--- config.mk ---
export PLATFORM = asap7
export DESIGN_NAME = mem_arbiter_rr
export DESIGN_NICKNAME = d
export VERILOG_FILES = /design/src/rtl/mem_arbiter_rr.sv
export SDC_FILE = /design/constraint.sdc
export NUM_CORES = 1
export LEC_CHECK = 0
export ABC_AREA = 1
export BUFFER_PORTS_ARGS = -buffer_cell BUFx2_ASAP7_75t_R
export CAP_MARGIN = 10
export CORE_MARGIN = 0.75
export CORE_UTILIZATION = 30
export CORNER = BC
export CTS_BUF_LIST = BUFx4_ASAP7_75t_R BUFx8_ASAP7_75t_R
export CTS_CLUSTER_DIAMETER = 15
export CTS_CLUSTER_SIZE = 24
export DETAILED_ROUTE_END_ITERATION = 6
export HOLD_SLACK_MARGIN = 2.0
export PLACE_DENSITY = 0.49
export SLEW_MARGIN = 10
export SYNTH_ARGS = -nofsm -noshare
export SYNTH_HDL_FRONTEND = slang
export SYNTH_SLANG_ARGS = --single-unit
--- constraint.sdc ---
# times in ps, capacitances in fF
create_clock -name CLK -period 510 [get_ports CLK]
set_input_delay 102 -clock CLK [delete_from_list [all_inputs] [get_ports CLK]]
set_output_delay 102 -clock CLK [all_outputs]
set_load 3 [all_outputs]
--- src/rtl/mem_arbiter_rr.sv ---
// Round-robin arbiter that shares one single-port synchronous RAM between NUM_PORTS cores.
// Optional macro ARB_BROADCAST_EN merges identical pure reads into one multi-hot grant.
module mem_arbiter_rr #(
    parameter int NUM_PORTS = 3,
    parameter int ADDR_W    = 8,
    parameter int DATA_W    = 8,
    parameter int RD_LAT    = 1
) (
    input  logic                          CLK,
    input  logic                          rst_n,
    input  logic [NUM_PORTS-1:0]          rden,
    input  logic [NUM_PORTS-1:0]          wren,
    input  logic [NUM_PORTS*ADDR_W-1:0]   Address,
    input  logic [NUM_PORTS*DATA_W-1:0]   Din,
    input  logic [DATA_W-1:0]             RAMq,
    output logic [NUM_PORTS-1:0]          acq,
    output logic [NUM_PORTS*DATA_W-1:0]   Dq,
    output logic [NUM_PORTS-1:0]          rvalid,
    output logic [ADDR_W-1:0]             RAMAddress,
    output logic [DATA_W-1:0]             RAMDin,
    output logic                          RAMwren,
    output logic                          busy
);

    localparam int PTR_W = (NUM_PORTS > 1) ? $clog2(NUM_PORTS) : 1;
    localparam int DEPTH = RD_LAT + 1;

    logic [ADDR_W-1:0]    port_addr [NUM_PORTS];
    logic [DATA_W-1:0]    port_din  [NUM_PORTS];
    logic [NUM_PORTS-1:0] req;
    logic [NUM_PORTS-1:0] eligible;
    logic [NUM_PORTS-1:0] pure_read;
    logic [NUM_PORTS-1:0] grant;
    logic [PTR_W-1:0]     ptr;
    logic [PTR_W-1:0]     ptr_next;
    logic [PTR_W-1:0]     win;
    logic                 found;
    logic                 pipe_any;

    // Each slot carries a port mask so merged broadcast reads share one entry.
    logic [NUM_PORTS-1:0] pipe_mask [DEPTH];

    genvar gi;
    generate
        for (gi = 0; gi < NUM_PORTS; gi++) begin : g_unpack
            assign port_addr[gi] = Address[gi*ADDR_W +: ADDR_W];
            assign port_din[gi]  = Din[gi*DATA_W +: DATA_W];
        end
    endgenerate

    assign req       = rden | wren;
    assign pure_read = rden & ~wren;
    // A port acknowledged this cycle may still show its request; never grant it twice.
    assign eligible  = req & ~acq;

    function automatic logic [PTR_W-1:0] rot(input logic [PTR_W-1:0] base, input int offset);
        int sum;
        sum = int'(base) + offset;
        if (sum >= NUM_PORTS) begin
            sum = sum - NUM_PORTS;
        end
        return PTR_W'(sum);
    endfunction

    always_comb begin : pick_winner
        logic [PTR_W-1:0] idx;
        idx   = '0;
        found = 1'b0;
        win   = '0;
        for (int o = 0; o < NUM_PORTS; o++) begin
            idx = rot(ptr, o);
            if (!found && eligible[idx]) begin
                found = 1'b1;
                win   = idx;
            end
        end
    end

    always_comb begin : build_grant
        grant    = '0;
        ptr_next = ptr;
        if (found) begin
            grant[win] = 1'b1;
            ptr_next   = rot(win, 1);
`ifdef ARB_BROADCAST_EN
            if (pure_read[win]) begin : merge_reads
                logic [PTR_W-1:0] idx;
                idx = '0;
                // Scanning in rotation order leaves ptr_next just past the last merged port.
                for (int o = 0; o < NUM_PORTS; o++) begin
                    idx = rot(ptr, o);
                    if (eligible[idx] && pure_read[idx] && (port_addr[idx] == port_addr[win])) begin
                        grant[idx] = 1'b1;
                        ptr_next   = rot(idx, 1);
                    end
                end
            end
`endif
        end
    end

    always_ff @(posedge CLK) begin
        if (!rst_n) begin
            acq        <= '0;
            RAMwren    <= 1'b0;
            RAMAddress <= '0;
            RAMDin     <= '0;
            ptr        <= '0;
        end else begin
            acq     <= grant;
            RAMwren <= found & wren[win];
            ptr     <= ptr_next;
            if (found) begin
                RAMAddress <= port_addr[win];
                RAMDin     <= port_din[win];
            end
        end
    end

    always_ff @(posedge CLK) begin
        if (!rst_n) begin
            for (int j = 0; j < DEPTH; j++) begin
                pipe_mask[j] <= '0;
            end
            rvalid <= '0;
            Dq     <= '0;
        end else begin
            pipe_mask[0] <= grant & pure_read;
            for (int j = 1; j < DEPTH; j++) begin
                pipe_mask[j] <= pipe_mask[j-1];
            end
            rvalid <= pipe_mask[DEPTH-1];
            for (int i = 0; i < NUM_PORTS; i++) begin
                if (pipe_mask[DEPTH-1][i]) begin
                    Dq[i*DATA_W +: DATA_W] <= RAMq;
                end
            end
        end
    end

    always_comb begin
        pipe_any = 1'b0;
        for (int j = 0; j < DEPTH; j++) begin
            pipe_any = pipe_any | (|pipe_mask[j]);
        end
    end

    assign busy = (|req) | pipe_any | RAMwren;

endmodule

=== Word level (Yosys, flattened, before mapping) ===
Memory sizes are Yosys's and may differ from the RTL's.
Cells that the tools add are included.
Widths: inputs -> output; s select.

* Bits in latches: 0
* Memories: 1
* Bits in registers: 49
* RAM bits: 6
* Input bits: 64
* ROM bits: 0

{| class="wikitable"
|+ Memory list
! memory !! depth !! width !! read ports !! clocked after memory_dff !! wr ports !! RTL line !! text
|-
| pipe_mask || 2 || 3 || 2 || 0 || 2 || 41 || <nowiki>logic [NUM_PORTS-1:0] pipe_mask [DEPTH];</nowiki>
|}

* Shifts and indexed selects: 0
* Order comparisons: 10
* Divide/modulo/power cells: 0
* $mul: 0
* Bitwise logic cells: 13
* Add/sub/neg operators: 7
* Eq/ne operators: 0
* Reductions and logical operators: 8
* Muxes and demuxes: 31

{| class="wikitable"
|+ Operators by type and width
! kind !! count
|-
| $bmux 8 s2 || 2
|-
| $mux 8 || 4
|-
| $mux 2 || 7
|-
| $lt 2x3->1 const B || 4
|-
| $mux 1 || 10
|-
| $and 3x3->3 || 3
|-
| $ge 3x2->1 const B || 3
|-
| $mux 3 || 3
|-
| $reduce_or 3->1 || 3
|-
| $bmux 1 s2 || 4
|-
| $sub 2x2->2 const B || 4
|-
| $add 2x1->3 const B || 2
|-
| $not 3->3 || 2
|-
| $or 1x1->1 || 5
|-
| $add 2x2->3 const B || 1
|-
| $ge 3x3->1 const B || 1
|-
| $logic_and 1x1->1 || 3
|-
| $not 2->3 || 1
|-
| $or 3x3->3 || 1
|-
| $demux 1 s2 || 1
|-
| $ge 2x1->1 const B || 1
|-
| $ge 2x2->1 const B || 1
|-
| $logic_not 1->1 || 2
|-
| $and 1x1->1 || 1
|}

=== Longest topological paths before layout ===
Gate-level depths: netlist of the first run.

* Depth in word-level cells: 18
* Mapped depth: 12
* Depth with buffers taken out: 11

=== Worst setup path after synthesis of the first run ===
OpenSTA, ideal clock, no wires.

* Kind: in2out
* From: input port rden[0]
* To: output port busy
* Data required time: 408.0 ps
* Path slack: 229.7 ps
* Path buffers: 0
* Arrival time: 178.3 ps
* Stages on the path: 4
* Cell sequence: INVx1 -> NAND2x1 -> OR5x1 -> OR5x1

* Word-level cells in the longest chain between the ends: 4

{| class="wikitable"
|+ Ends and longest elaborated chain
! item !! RTL line !! text
|-
| start: declaration || 11 || <nowiki>input logic [NUM_PORTS-1:0] rden,</nowiki>
|-
| $or 3x3->3 || 51 || <nowiki>assign req = rden | wren;</nowiki>
|-
| $reduce_or 3->1 || 148 || <nowiki>assign busy = (|req) | pipe_any | RAMwren;</nowiki>
|-
| $or 1x1->1 (2 in series) || 148 ||
|-
| end: declaration || 22 || <nowiki>output logic busy</nowiki>
|}

Every way passes these cells.

=== Final worst setup path of the first run ===
Same ends and word-level chain as after synthesis.

==> results of run 1 <==
## through the flow
step,instance area (um2),cells
after floorplan,46.9,380
after global placement,54.4,562
final,55.7,571
after CTS,55.7,571
after detailed placement,54.6,563
after global routing,55.7,571
## state kept, by name, indices dropped and copies added, names as in the netlist
name        cells
Dq             24
RAMAddress      8
RAMDin          8
pipe_mask       6
acq             3
rvalid          3
ptr             2
RAMwren         1
## report_power, final
group / internal (mW) / switching [mW]
Combinational: 0.192 / 0.296
Clock: 0.0312 / 0.0646
Sequential: 0.232 / 0.0321
Total: 0.455 / 0.393
## synthesized netlist by cell type, drive strengths merged
| library cell | count |
|---|---|
| NAND2 | 37 |
| BUF | 23 |
| AOI21 | 50 |
| NOR2 | 26 |
| AND2 | 3 |
| INV | 94 |
| OAI21 | 21 |
| AND3 | 2 |
| OR2 | 1 |
| AO21 | 18 |
| AND5 | 1 |
| OA211 | 24 |
| DFFHQN | 55 |
| AND4 | 1 |
| XOR2 | 1 |
| NOR3 | 19 |
| AOI221 | 1 |
| OR5 | 3 |
## cell families (layout without fill, tap and decap cells)
logic type             count (synthesis)  count (layout)  synth area share
flip-flops                            55              55             0.342
AO/OA/AOI/OAI                        114             114             0.274
buffers and inverters                117             216             0.165
AND/OR/NAND/NOR                       93              93             0.215
XOR/XNOR                               1               1           0.00373
## worst reg2reg max path, stage delays in order, from the launching register on
cell	delay, ps
DFFHQNx1	61
NAND2x1	32
AND5x1	33
BUFx3	34
INVx2	52
NAND2x1	34
AO21x1	16
AND2x2	14
## final timing paths
kind	start	endpoint	slack, ps	cells after the start
worst min register to register	pipe_mask[0][2]	pipe_mask[0][5]	36	1
worst min-delay path	pipe_mask[0][2]	pipe_mask[0][5]	36	1
worst max register to register	ptr[1]	ptr[1]	229	7
worst max-delay path	rden[0]	busy	191	6
## metal layers
layer	GRT usage	up-vias	wire length (um)
M6	0	0	0
M1	-	1391	-
M7	0	-	0
M5	0.0186	0	44
M2	0.141	1760	404
M4	0.0245	63	80
M3	0.124	179	462
## cell type report
cell class                      count  area [um2]
Clock buffer                        5       0.510
Fill cell                         804        99.2
Tap cell                           92        2.68
Timing Repair Buffer              114        8.50
Clock inverter                      3       0.569
Multi-Input combinational cell    208        23.1
Inverter                           94        4.26
Sequential cell                    55        16.0
==> PnR_summary.wiki, run 1 <==
{| class="wikitable"
! Metric !! Value
|-
| Pre-antenna DRT Iters || 4
|-
| Final ANT Viol Nets || 0
|-
| Data arrival time of the critical path || between 200 and 250 ps
|-
| List of cells traversed by the critical path || BUFx2 > INVx1 > NAND2x1 > OR5x1 > OR5x1 > BUFx2
|-
| Ant. Diodes || 0
|-
| Critical-path top delay cell || OR5x1
|-
| Die W || about 14 um
|-
| Post-Syn Area || between 40 and 50 um2
|-
| Cts bufs inserted || 5
|-
| Total wirelength of the detailed-routed design || about 1000 um
|-
| Worst hold margin || 36.4 ps
|-
| DRT iter0 DRCs || 42
|-
| Estimated wirelength of the detail-placed design || 764 um
|-
| Buffer count from post-CTS setup fixing || 0
|-
| Share of the synthesized area in the top cell type || 0.342
|-
| Count of input and output buffers || 111
|-
| Max-Slew Margin vs Limit || 0.626
|-
| Die Outline Area || slightly below 200 um2
|-
| Vias in the first global route || about 3400
|-
| Maximum fanout along the worst path || 2
|-
| Register area share after synthesis || 0.342
|-
| Net count reported at finish || between 500 and 600
|-
| GP Congestion || roughly 0.55
|-
| Fmax || 3.14 GHz
|-
| Ranking of synthesized cells by area || DFFHQNx1 34%, AOI21x1 12%, INVx1 8.2%
|-
| Power, Total || around 0.85 mW
|-
| Net count after synthesis || around 440
|-
| Mapped Cells || 380
|-
| Maximum capacitance violations || 0
|-
| Setup repair after global routing missed its margin || no
|-
| Measured slew at the worst slew-check pin || about 120 ps
|-
| Die span in y || between 10 and 15 um
|-
| Share of final-layout standard cells stronger than drive strength 1 || 0.338
|-
| Dominant delay contributor by cell family on the critical path || simple AND/OR/NAND/NOR gates
|-
| Clock tree from TritonCTS || built
|-
| Count of hold-fix buffers inserted at cts || 0
|-
| Largest stage delay, worst path || 33 ps
|-
| Top-level I/O count || 112
|-
| # resized after CTS || 0
|-
| Number of endpoints with negative hold slack in the final report || 0
|-
| CP startpoint kind || input port
|-
| Final Max Slew Viols || 0
|-
| Cell Rows || 46
|-
| Clock H-tree levels || 2
|-
| Setup crit end kind || primary output
|-
| Layout area overhead || 18.7%
|-
| Post-route setup TNS || 0 ps
|-
| Final setup violating endpoints || 0
|-
| Library cell used as clock root buffer || BUFx4
|-
| Leading cell types in the layout, fill and taps excluded || 111 x BUFx2, 88 x INVx1, 55 x DFFHQNx1
|-
| Slack of the critical path || between 150 and 200 ps
|-
| Avg Vias per Cell || 5.94
|-
| Hold WC Path Type || register to register
|-
| Clock buffer depth || 2
|-
| Final critical path time including I/O delays and setup || approximately 320 ps
|-
| Biggest area consumer among synthesized cells || DFFHQNx1
|-
| Detailed-route wire length per cell || 1.74 um
|-
| Worst Path Buf+Inv || 3
|-
| Maximum number of pins on one net before global-route repair || 36
|-
| Crit Path Class || input port to primary output
|-
| Detailed-route DRC error count || 0
|-
| Global-route wire length before repair || 1580 um
|-
| Number of synthesized register bits || 55
|-
| Gr ovfl total || 0
|-
| Ratio of final minimum period to clock period || 0.625
|-
| Total vias in the final route || 3393
|-
| Required time reported for the critical path endpoint || between 400 and 500 ps
|-
| Leakage dissipation || 30.7 nW
|-
| Leading cell type in the layout, fill and taps excluded || BUFx2
|-
| Maximum VDD drop || 0.00291 V
|-
| Post-Route Utilization || 0.359
|-
| Worst clock skew || around 4.8 ps
|-
| Setup slack at placement || 167 ps
|-
| Pwr/cell area || ~15000 nW/um2
|-
| Clock slew at reported path FFs || ~25 ps
|-
| Number of library cell types mapped by synthesis || 27
|-
| Later-pin clock latency in the skew report || roughly 48 ps
|-
| Syn avg cell area || approximately 0.12 um2
|-
| Global-route total usage across every layer || 0.0631
|-
| CORE AREA || 155 um2
|-
| Outcome || complete, no violations
|-
| Number of warnings issued by yosys || 1
|-
| Initial cell density of the core || 0.303
|-
| Number of sinks handled by clock tree synthesis || 55
|}
Note: power is estimated with default switching activity, not from simulation.
==> inputs of run 2 (changes only) <==
ABC_AREA = 0   (was 1)
clock period = 315 ps   (was 510 ps; I/O delays follow)
==> run 2 against run 1 <==
Against the previous run:
- die area is 3.9% lower
- clock skew decreased by 2.3 ps
- critical path depth is the same
- clock power rose by 30%
- routed wire length up 12%
- synthesized area decreased by 4.4%
- register-to-register slack lost 160 ps
- power down 12%
- non-clock buffer count increased by 5
- utilization grew 0.46 points
- setup slack lost 150 ps
- global-route usage up 1.0 points
- critical endpoint unchanged
- largest power group is now registers
==> PnR_summary.wiki, run 2 <==
{| class="wikitable"
! Metric !! Value
|-
| Clock tree from TritonCTS || built
|-
| Launching instance or port of the critical path || pipe_mask[0][5]
|-
| Dpl cells || 539 (-4.3%)
|-
| Number of cell instances on the worst register-to-register path || 5 (-2)
|-
| Global-route wire length before repair || 1770 um (+12%)
|-
| Net count reported at finish || 520 (-4.1%)
|-
| Leakage dissipation || 30.8 nW (+0.14%)
|-
| Estimated wirelength of the detail-placed design || 790 um (+3.3%)
|-
| Switching pwr || 0.255 mW (-35%)
|-
| Final Max Slew Viols || 0 (unchanged)
|-
| Crit Path Class || register to primary output
|-
| R2R Setup Slk || 66 ps (-163 ps)
|-
| Net count after synthesis || 424 (-4.5%)
|-
| Cell Rows || 45 (-2.2%)
|-
| Proportion of power drawn by the clock network || 0.168 (+0.055)
|-
| Gr ovfl total || 0 (unchanged)
|-
| Most used cell, CP || AND4x1
|-
| Maximum capacitance violations || 0 (unchanged)
|-
| Stages on worst setup path || 6 (unchanged)
|-
| Asr flop ratio synth || 0 (unchanged)
|-
| Setup crit end kind || primary output
|-
| Share of the synthesized area in the top cell type || 0.358 (+0.0157)
|-
| Worst clock skew || 2.45 ps (-2.33 ps)
|-
| Buffer count from post-CTS setup fixing || 0 (unchanged)
|-
| Count of hold-fix buffers inserted at cts || 0 (unchanged)
|-
| Ranking of synthesized cells by area || DFFHQNx1 36%, OA211x2 11%, INVx1 6.8%
|-
| Clock buffer depth || 2 (unchanged)
|-
| Share of final-layout standard cells stronger than drive strength 1 || 0.499 (+0.161)
|-
| P_int || 0.491 mW (+7.8%)
|-
| Avg Vias per Cell || 6.68 (+12%)
|-
| Setup repair after global routing missed its margin || no
|-
| Leading cell type in the layout, fill and taps excluded || BUFx2
|-
| Switching part of the total || 0.342 (-0.121)
|-
| Leading cell types in the layout, fill and taps excluded || 111 x BUFx2, 70 x INVx1, 55 x DFFHQNx1
|-
| Final setup violating endpoints || 0 (unchanged)
|-
| Max-Slew Margin vs Limit || 0.677 (+0.0510)
|-
| Number of library cell types mapped by synthesis || 28 (+3.7%)
|-
| Final critical path time including I/O delays and setup || 273 ps
|-
| Measured slew at the worst slew-check pin || 103 ps (-16.3 ps)
|-
| Clock slew at reported path FFs || 22 ps (-2 ps)
|-
| Reg2reg end || RAMAddress[6]
|-
| Number of endpoints with negative hold slack in the final report || 0 (unchanged)
|-
| Detailed-route wire length per cell || 2.04 um (+17%)
|-
| Total wirelength of the detailed-routed design || 1110 um (+12%)
|-
| GP Congestion || 0.535 (-3.4%)
|-
| Cts bufs inserted || 5 (unchanged)
|-
| Most common cell in the netlist || INVx1
|-
| Leading registers by flop count || Dq: 24 flops, RAMAddress: 8 flops, RAMDin: 8 flops
|-
| Fmax || 3.67 GHz
|-
| CP endpoint || busy
|-
| Vias in the first global route || 3594 (+4.5%)
|-
| Comb power frac || 0.413 (-0.162)
|-
| Total vias in the final route || 3642 (+7.3%)
|-
| Detailed-route DRC error count || 0 (unchanged)
|-
| Commonest cells in the synthesized netlist || 70 x INVx1, 55 x DFFHQNx1, 42 x OA211x2
|-
| DRT iter0 DRCs || 116 (+180%)
|-
| Die Outline Area || 188 um2 (-3.9%)
|-
| Mapped Cells || 360 (-5.3%)
|-
| Maximum fanout along the worst path || 18 (+16)
|-
| Pwr/cell area || 13800 nW/um2 (-9.3%)
|-
| Number of synthesized register bits || 55 (unchanged)
|-
| Maximum number of pins on one net before global-route repair || 27 (-25%)
|-
| Top-level I/O count || 112 (unchanged)
|-
| Biggest register || Dq
|-
| Library cell used as clock root buffer || BUFx4
|-
| Syn avg cell area || 0.125 um2 (+0.93%)
|-
| Count of input and output buffers || 111 (unchanged)
|-
| Reg-to-Reg Start || acq[1]
|-
| Non-filler cells in the finished layout || 545 (-4.6%)
|-
| Die span in y || 13.7 um (-2.0%)
|-
| CORE AREA || 148 um2 (-4.3%)
|-
| Most used DFF post-synth || DFFHQNx1
|-
| Layout area overhead || 20.4%
|-
| Post-route setup TNS || 0 ps (unchanged)
|-
| Largest stage delay, worst path || 38 ps (+5 ps)
|-
| Dominant delay contributor by cell family on the critical path || simple AND/OR/NAND/NOR gates
|-
| Number of sinks handled by clock tree synthesis || 55 (unchanged)
|-
| Later-pin clock latency in the skew report || 45 ps (-3 ps)
|-
| Outcome || complete, no violations
|-
| Ratio of final minimum period to clock period || 0.865
|-
| Initial cell density of the core || 0.302 (about the same)
|-
| List of cells traversed by the critical path || BUFx3 > AND4x1 > AND4x1 > INVx1 > OR4x1 > BUFx2
|-
| Maximum VDD drop || 0.00250 V (-14%)
|-
| Die W || 13.7 um (-2.0%)
|-
| Global-route total usage across every layer || 0.0733 (+0.0102)
|-
| Hold WC Path Type || input port to register
|-
| Required time reported for the critical path endpoint || 252 ps (-156 ps)
|-
| Data arrival time of the critical path || 210 ps (-7 ps)
|-
| Number of warnings issued by yosys || 1 (unchanged)
|-
| Worst Path Buf+Inv || 3 (unchanged)
|-
| CP startpoint kind || register
|-
| Power, Total || 0.746 mW (-12%)
|-
| Ant. Diodes || 0 (unchanged)
|-
| Sequential cell fraction of total power || 0.419 (+0.107)
|-
| Biggest area consumer among synthesized cells || DFFHQNx1
|-
| Critical-path top delay cell || DFFHQNx1
|-
| # resized after CTS || 0 (unchanged)
|-
| Pre-antenna DRT Iters || 4 (unchanged)
|-
| Clock H-tree levels || 2 (unchanged)
|-
| Final ANT Viol Nets || 0 (unchanged)
|-
| Max FFs per register || 24 (unchanged)
|-
| Post-Route Utilization || 0.364 (+0.00461)
|-
| Post-Syn Area || 44.8 um2 (-4.4%)
|-
| Register area share after synthesis || 0.358 (+0.0157)
|}
-- run 2: layout make-up --
type                       count  area [um2]
clock inverter                 1      0.0875
multi-input combinational    204        22.8
fill                         773        94.3
sequential                    55        16.0
inverter                      71        3.15
timing repair buffer         119        8.79
clock buffer                   5       0.510
tap                           90        2.62
-- run 2: per-layer routing --
metal | global-route usage | routed length, um
M5 | 0.0254 | 43
M2 | 0.156 | 445
M3 | 0.150 | 531
M4 | 0.0234 | 90
M6 | 0 | 0
M7 | 0 | 0
-- run 2: worst min path at each step --
stage,start,end,slack [ps],depth (start not counted)
6_report,rden[0],pipe_mask[0][0],29,2
5_1_grt,rden[0],pipe_mask[0][0],28,2
4_1_cts,rden[0],pipe_mask[0][0],28,2
3_5_place_dp,pipe_mask[0][0],pipe_mask[0][3],37,1
3_3_place_gp,pipe_mask[0][2],pipe_mask[0][5],37,1
2_1_floorplan,pipe_mask[0][0],pipe_mask[0][3],36,1
-- run 2: power groups by stage --
stage | combinational (mW) | clock [mW] | sequential (mW)
2_1_floorplan | 0.259 | 0 | 0.323
3_3_place_gp | 0.307 | 0 | 0.324
3_5_place_dp | 0.309 | 0 | 0.324
4_1_cts | 0.310 | 0.129 | 0.313
5_1_grt | 0.323 | 0.135 | 0.314
6_report | 0.308 | 0.125 | 0.313
-- run 2: cells by family after synthesis --
logic type,after synthesis,share of synthesized area
DFF,55,0.358
AOI/OAI and AO/OA,118,0.332
buffers and inverters,101,0.134
and+or+nand+nor,85,0.173
adders and majority gates,1,0.00293
-- run 2: worst register-to-register path: cells and delay by family, from the launching register on --
| kind | cells | stage delay (ps) |
|---|---|---|
| compound gates | 3 | 95 |
| simple gates | 2 | 110 |
| flops | 1 | 45 |
-- run 2: stage by stage --
step	worst slack, ps	cell area [um2]	hold WS, ps
global placement	21.3	53.4	36.5
global route	33.1	54.0	27.5
detailed placement	17.9	53.4	36.6
floorplan	102	44.8	35.7
CTS	38.5	54.0	27.9
finish	42.4	54.0	28.8
==> inputs of run 3 (changes only) <==
PLACE_DENSITY = 0.51   (was 0.49)
RECOVER_POWER = 25   (was unset)
clock period = 220 ps   (was 315 ps; I/O delays follow)
==> run 3 against run 2 <==
Against the previous run:
- the flow now finishes with violations (negative setup slack)
- final cell count is 2.0% higher
- combinational power is 49% higher
- sequential share of layout area is 0.66 points lower
- sequential cell count stayed put
- hold slack worse by 19 ps
- clock power is 50% higher
==> PnR_summary.wiki, run 3 (synthesis gave the netlist of run 2 again) <==
{| class="wikitable"
! Metric !! Value
|-
| Post-route setup TNS || -2.22 ps (-2.22 ps)
|-
| Switching pwr || 0.374 mW (+47%)
|-
| Detailed-route wire length per cell || 1.97 um (-3.2%)
|-
| CP startpoint kind || register
|-
| Total wirelength of the detailed-routed design || 1100 um (-1.3%)
|-
| Detailed-route DRC error count || 0 (unchanged)
|-
| Final critical path time including I/O delays and setup || 222 ps
|-
| Leakage dissipation || 32.0 nW (+3.9%)
|-
| Max FFs per register || 24 (unchanged)
|-
| Proportion of power drawn by the clock network || 0.171 (+0.003)
|-
| Most used cell, CP || AND4x1
|-
| Slack of the critical path || -2.22 ps (-44.7 ps)
|-
| Number of sinks handled by clock tree synthesis || 55 (unchanged)
|-
| Pre-antenna DRT Iters || 4 (unchanged)
|-
| Worst hold margin || 10.1 ps (-18.8 ps)
|-
| Count of input and output buffers || 111 (unchanged)
|-
| Placed Instance Area || 54.5 um2 (+2.0%)
|-
| Number of endpoints with negative hold slack in the final report || 0 (unchanged)
|-
| Final ANT Viol Nets || 0 (unchanged)
|-
| Die W || 13.7 um (unchanged)
|-
| Clock tree from TritonCTS || built
|-
| Switching part of the total || 0.341 (-0.000641)
|-
| Setup repair after global routing missed its margin || yes
|-
| Comb power frac || 0.420 (+0.007)
|-
| Initial cell density of the core || 0.302 (unchanged)
|-
| Later-pin clock latency in the skew report || 44 ps (about the same)
|-
| Gr ovfl total || 0 (unchanged)
|-
| Count of hold-fix buffers inserted at cts || 0 (unchanged)
|-
| Fmax || 4.50 GHz
|-
| Global-route total usage across every layer || 0.0717 (-0.00160)
|-
| Worst clock skew || 2.56 ps (+0.112 ps)
|-
| Maximum capacitance violations || 0 (unchanged)
|-
| Cell Rows || 45 (unchanged)
|-
| Outcome || finished with violations
|-
| Share of final-layout standard cells stronger than drive strength 1 || 0.511 (+0.0118)
|-
| Sequential cell fraction of total power || 0.409 (-0.010)
|-
| Pwr/cell area || 19800 nW/um2 (+44%)
|-
| CORE AREA || 148 um2 (unchanged)
|-
| Clock H-tree levels || 2 (unchanged)
|-
| Max-Slew Margin vs Limit || 0.781 (+0.104)
|-
| P_int || 0.721 mW (+47%)
|-
| Area of all placed cells without fillers || 55.2 um2 (+2.3%)
|-
| Leading registers by flop count || Dq: 24 flops, RAMAddress: 8 flops, RAMDin: 8 flops
|-
| List of cells traversed by the critical path || AND4x1 > AND4x1 > INVx1 > OR4x1 > BUFx3
|-
| Net count reported at finish || 530 (+1.9%)
|-
| Layout area overhead || 23.1%
|-
| Estimated wirelength of the detail-placed design || 829 um (+5.0%)
|-
| Clock buffer depth || 2 (unchanged)
|-
| Cts bufs inserted || 5 (unchanged)
|-
| Avg Vias per Cell || 6.58 (-1.5%)
|-
| Leading cell type in the layout, fill and taps excluded || BUFx2
|-
| Final setup violating endpoints || 1 (+1)
|-
| Leading cell types in the layout, fill and taps excluded || 112 x BUFx2, 70 x INVx1, 55 x DFFHQNx1
|-
| Total vias in the final route || 3660 (+0.49%)
|-
| Final Max Slew Viols || 0 (unchanged)
|-
| Data arrival time of the critical path || 178 ps (-31 ps)
|-
| Hold WC Path Type || input port to register
|-
| Dominant delay contributor by cell family on the critical path || simple AND/OR/NAND/NOR gates
|-
| Setup crit end kind || primary output
|-
| Maximum VDD drop || 0.00440 V (+76%)
|-
| Maximum fanout along the worst path || 2 (-16)
|-
| Critical-path top delay cell || DFFHQNx1
|-
| Measured slew at the worst slew-check pin || 70.1 ps (-33.1 ps)
|-
| Biggest register || Dq
|-
| GP Congestion || 0.533 (-0.43%)
|-
| Worst Path Buf+Inv || 2 (-1)
|-
| Ant. Diodes || 0 (unchanged)
|-
| Violated checks || negative setup slack
|-
| Vias in the first global route || 3614 (+0.56%)
|-
| Library cell used as clock root buffer || BUFx4
|-
| Die Outline Area || 188 um2 (unchanged)
|-
| Top-level I/O count || 112 (unchanged)
|-
| Ratio of final minimum period to clock period || 1.01
|-
| Crit Path Class || register to primary output
|-
| DRT iter0 DRCs || 90 (-22%)
|-
| Global-route wire length before repair || 1760 um (-0.74%)
|-
| Die span in y || 13.7 um (unchanged)
|-
| Clock slew at reported path FFs || 23 ps (about the same)
|-
| Largest stage delay, worst path || 42 ps (+4 ps)
|-
| Required time reported for the critical path endpoint || 176 ps (-76 ps)
|-
| Maximum number of pins on one net before global-route repair || 25 (-7.4%)
|}
==> run 3: cell types whose count changed in the layout (fill, tap and decap cells not counted), sizes merged <==
cell | before | now
BUF | 124 | 134
INV | 72 | 73
==> run 3: path summary, 6_finish.rpt <==
path                            cells past startpoint               to             from  slack, ps
worst max register to register                      6        RAMDin[5]           acq[2]         24
worst max-delay path                                5             busy  pipe_mask[0][2]         -2
worst min-delay path                                2  pipe_mask[0][0]          rden[0]         10
worst min register to register                      1  pipe_mask[0][4]  pipe_mask[0][1]         37
==> run 3: power by group through the flow <==
stage	Combinational [mW]	Clock (mW)	Sequential, mW
after floorplan	0.371	0	0.462
after global placement	0.460	0	0.463
after detailed placement	0.462	0	0.463
after CTS	0.464	0.192	0.448
after global routing	0.482	0.201	0.449
final	0.460	0.187	0.447
==> run 3: stage by stage <==
step	instances	setup slack (ps)	total power, mW	utilization
2_1_floorplan	360	22.7	0.833	-
3_3_place_gp	548	1.77	0.923	0.367
3_5_place_dp	548	1.46	0.925	0.367
4_1_cts	556	-6.24	1.10	0.373
5_1_grt	556	-10.7	1.13	0.372
6_report	556	-2.22	1.09	0.372
==> run 3: worst register-to-register path, stage delays in order, from the launching register on <==
cell,delay (ps)
DFFHQNx1,49
OA211x2,41
BUFx6f,22
AOI21x1,20
OA222x2,26
OA21x2,16
OA211x2,18
==> run 3: what timing repair did <==
action	CTS	global route
setup buffers	1	0
resized for setup	1	0
pin swaps	2	0
setup endpoints to repair	1	1
==> run 3: final cells by class <==
cell class                 instances  area (um2)
inverter                          71        3.15
fill                             809        93.1
clock buffer                       5       0.510
clock inverter                     2       0.160
timing repair buffer             129        9.94
multi-input combinational        204        22.8
sequential                        55        16.0
tap                               90        2.62
==> run 3: per-layer routing <==
layer / up-vias / wire [um] / global-route usage
M1: 1466 / - / -
M2: 1938 / 450 / 0.153
M3: 198 / 524 / 0.148
M4: 58 / 79 / 0.0228
M5: 0 / 42 / 0.0236
M6: 0 / 0 / 0
M7: - / 0 / 0
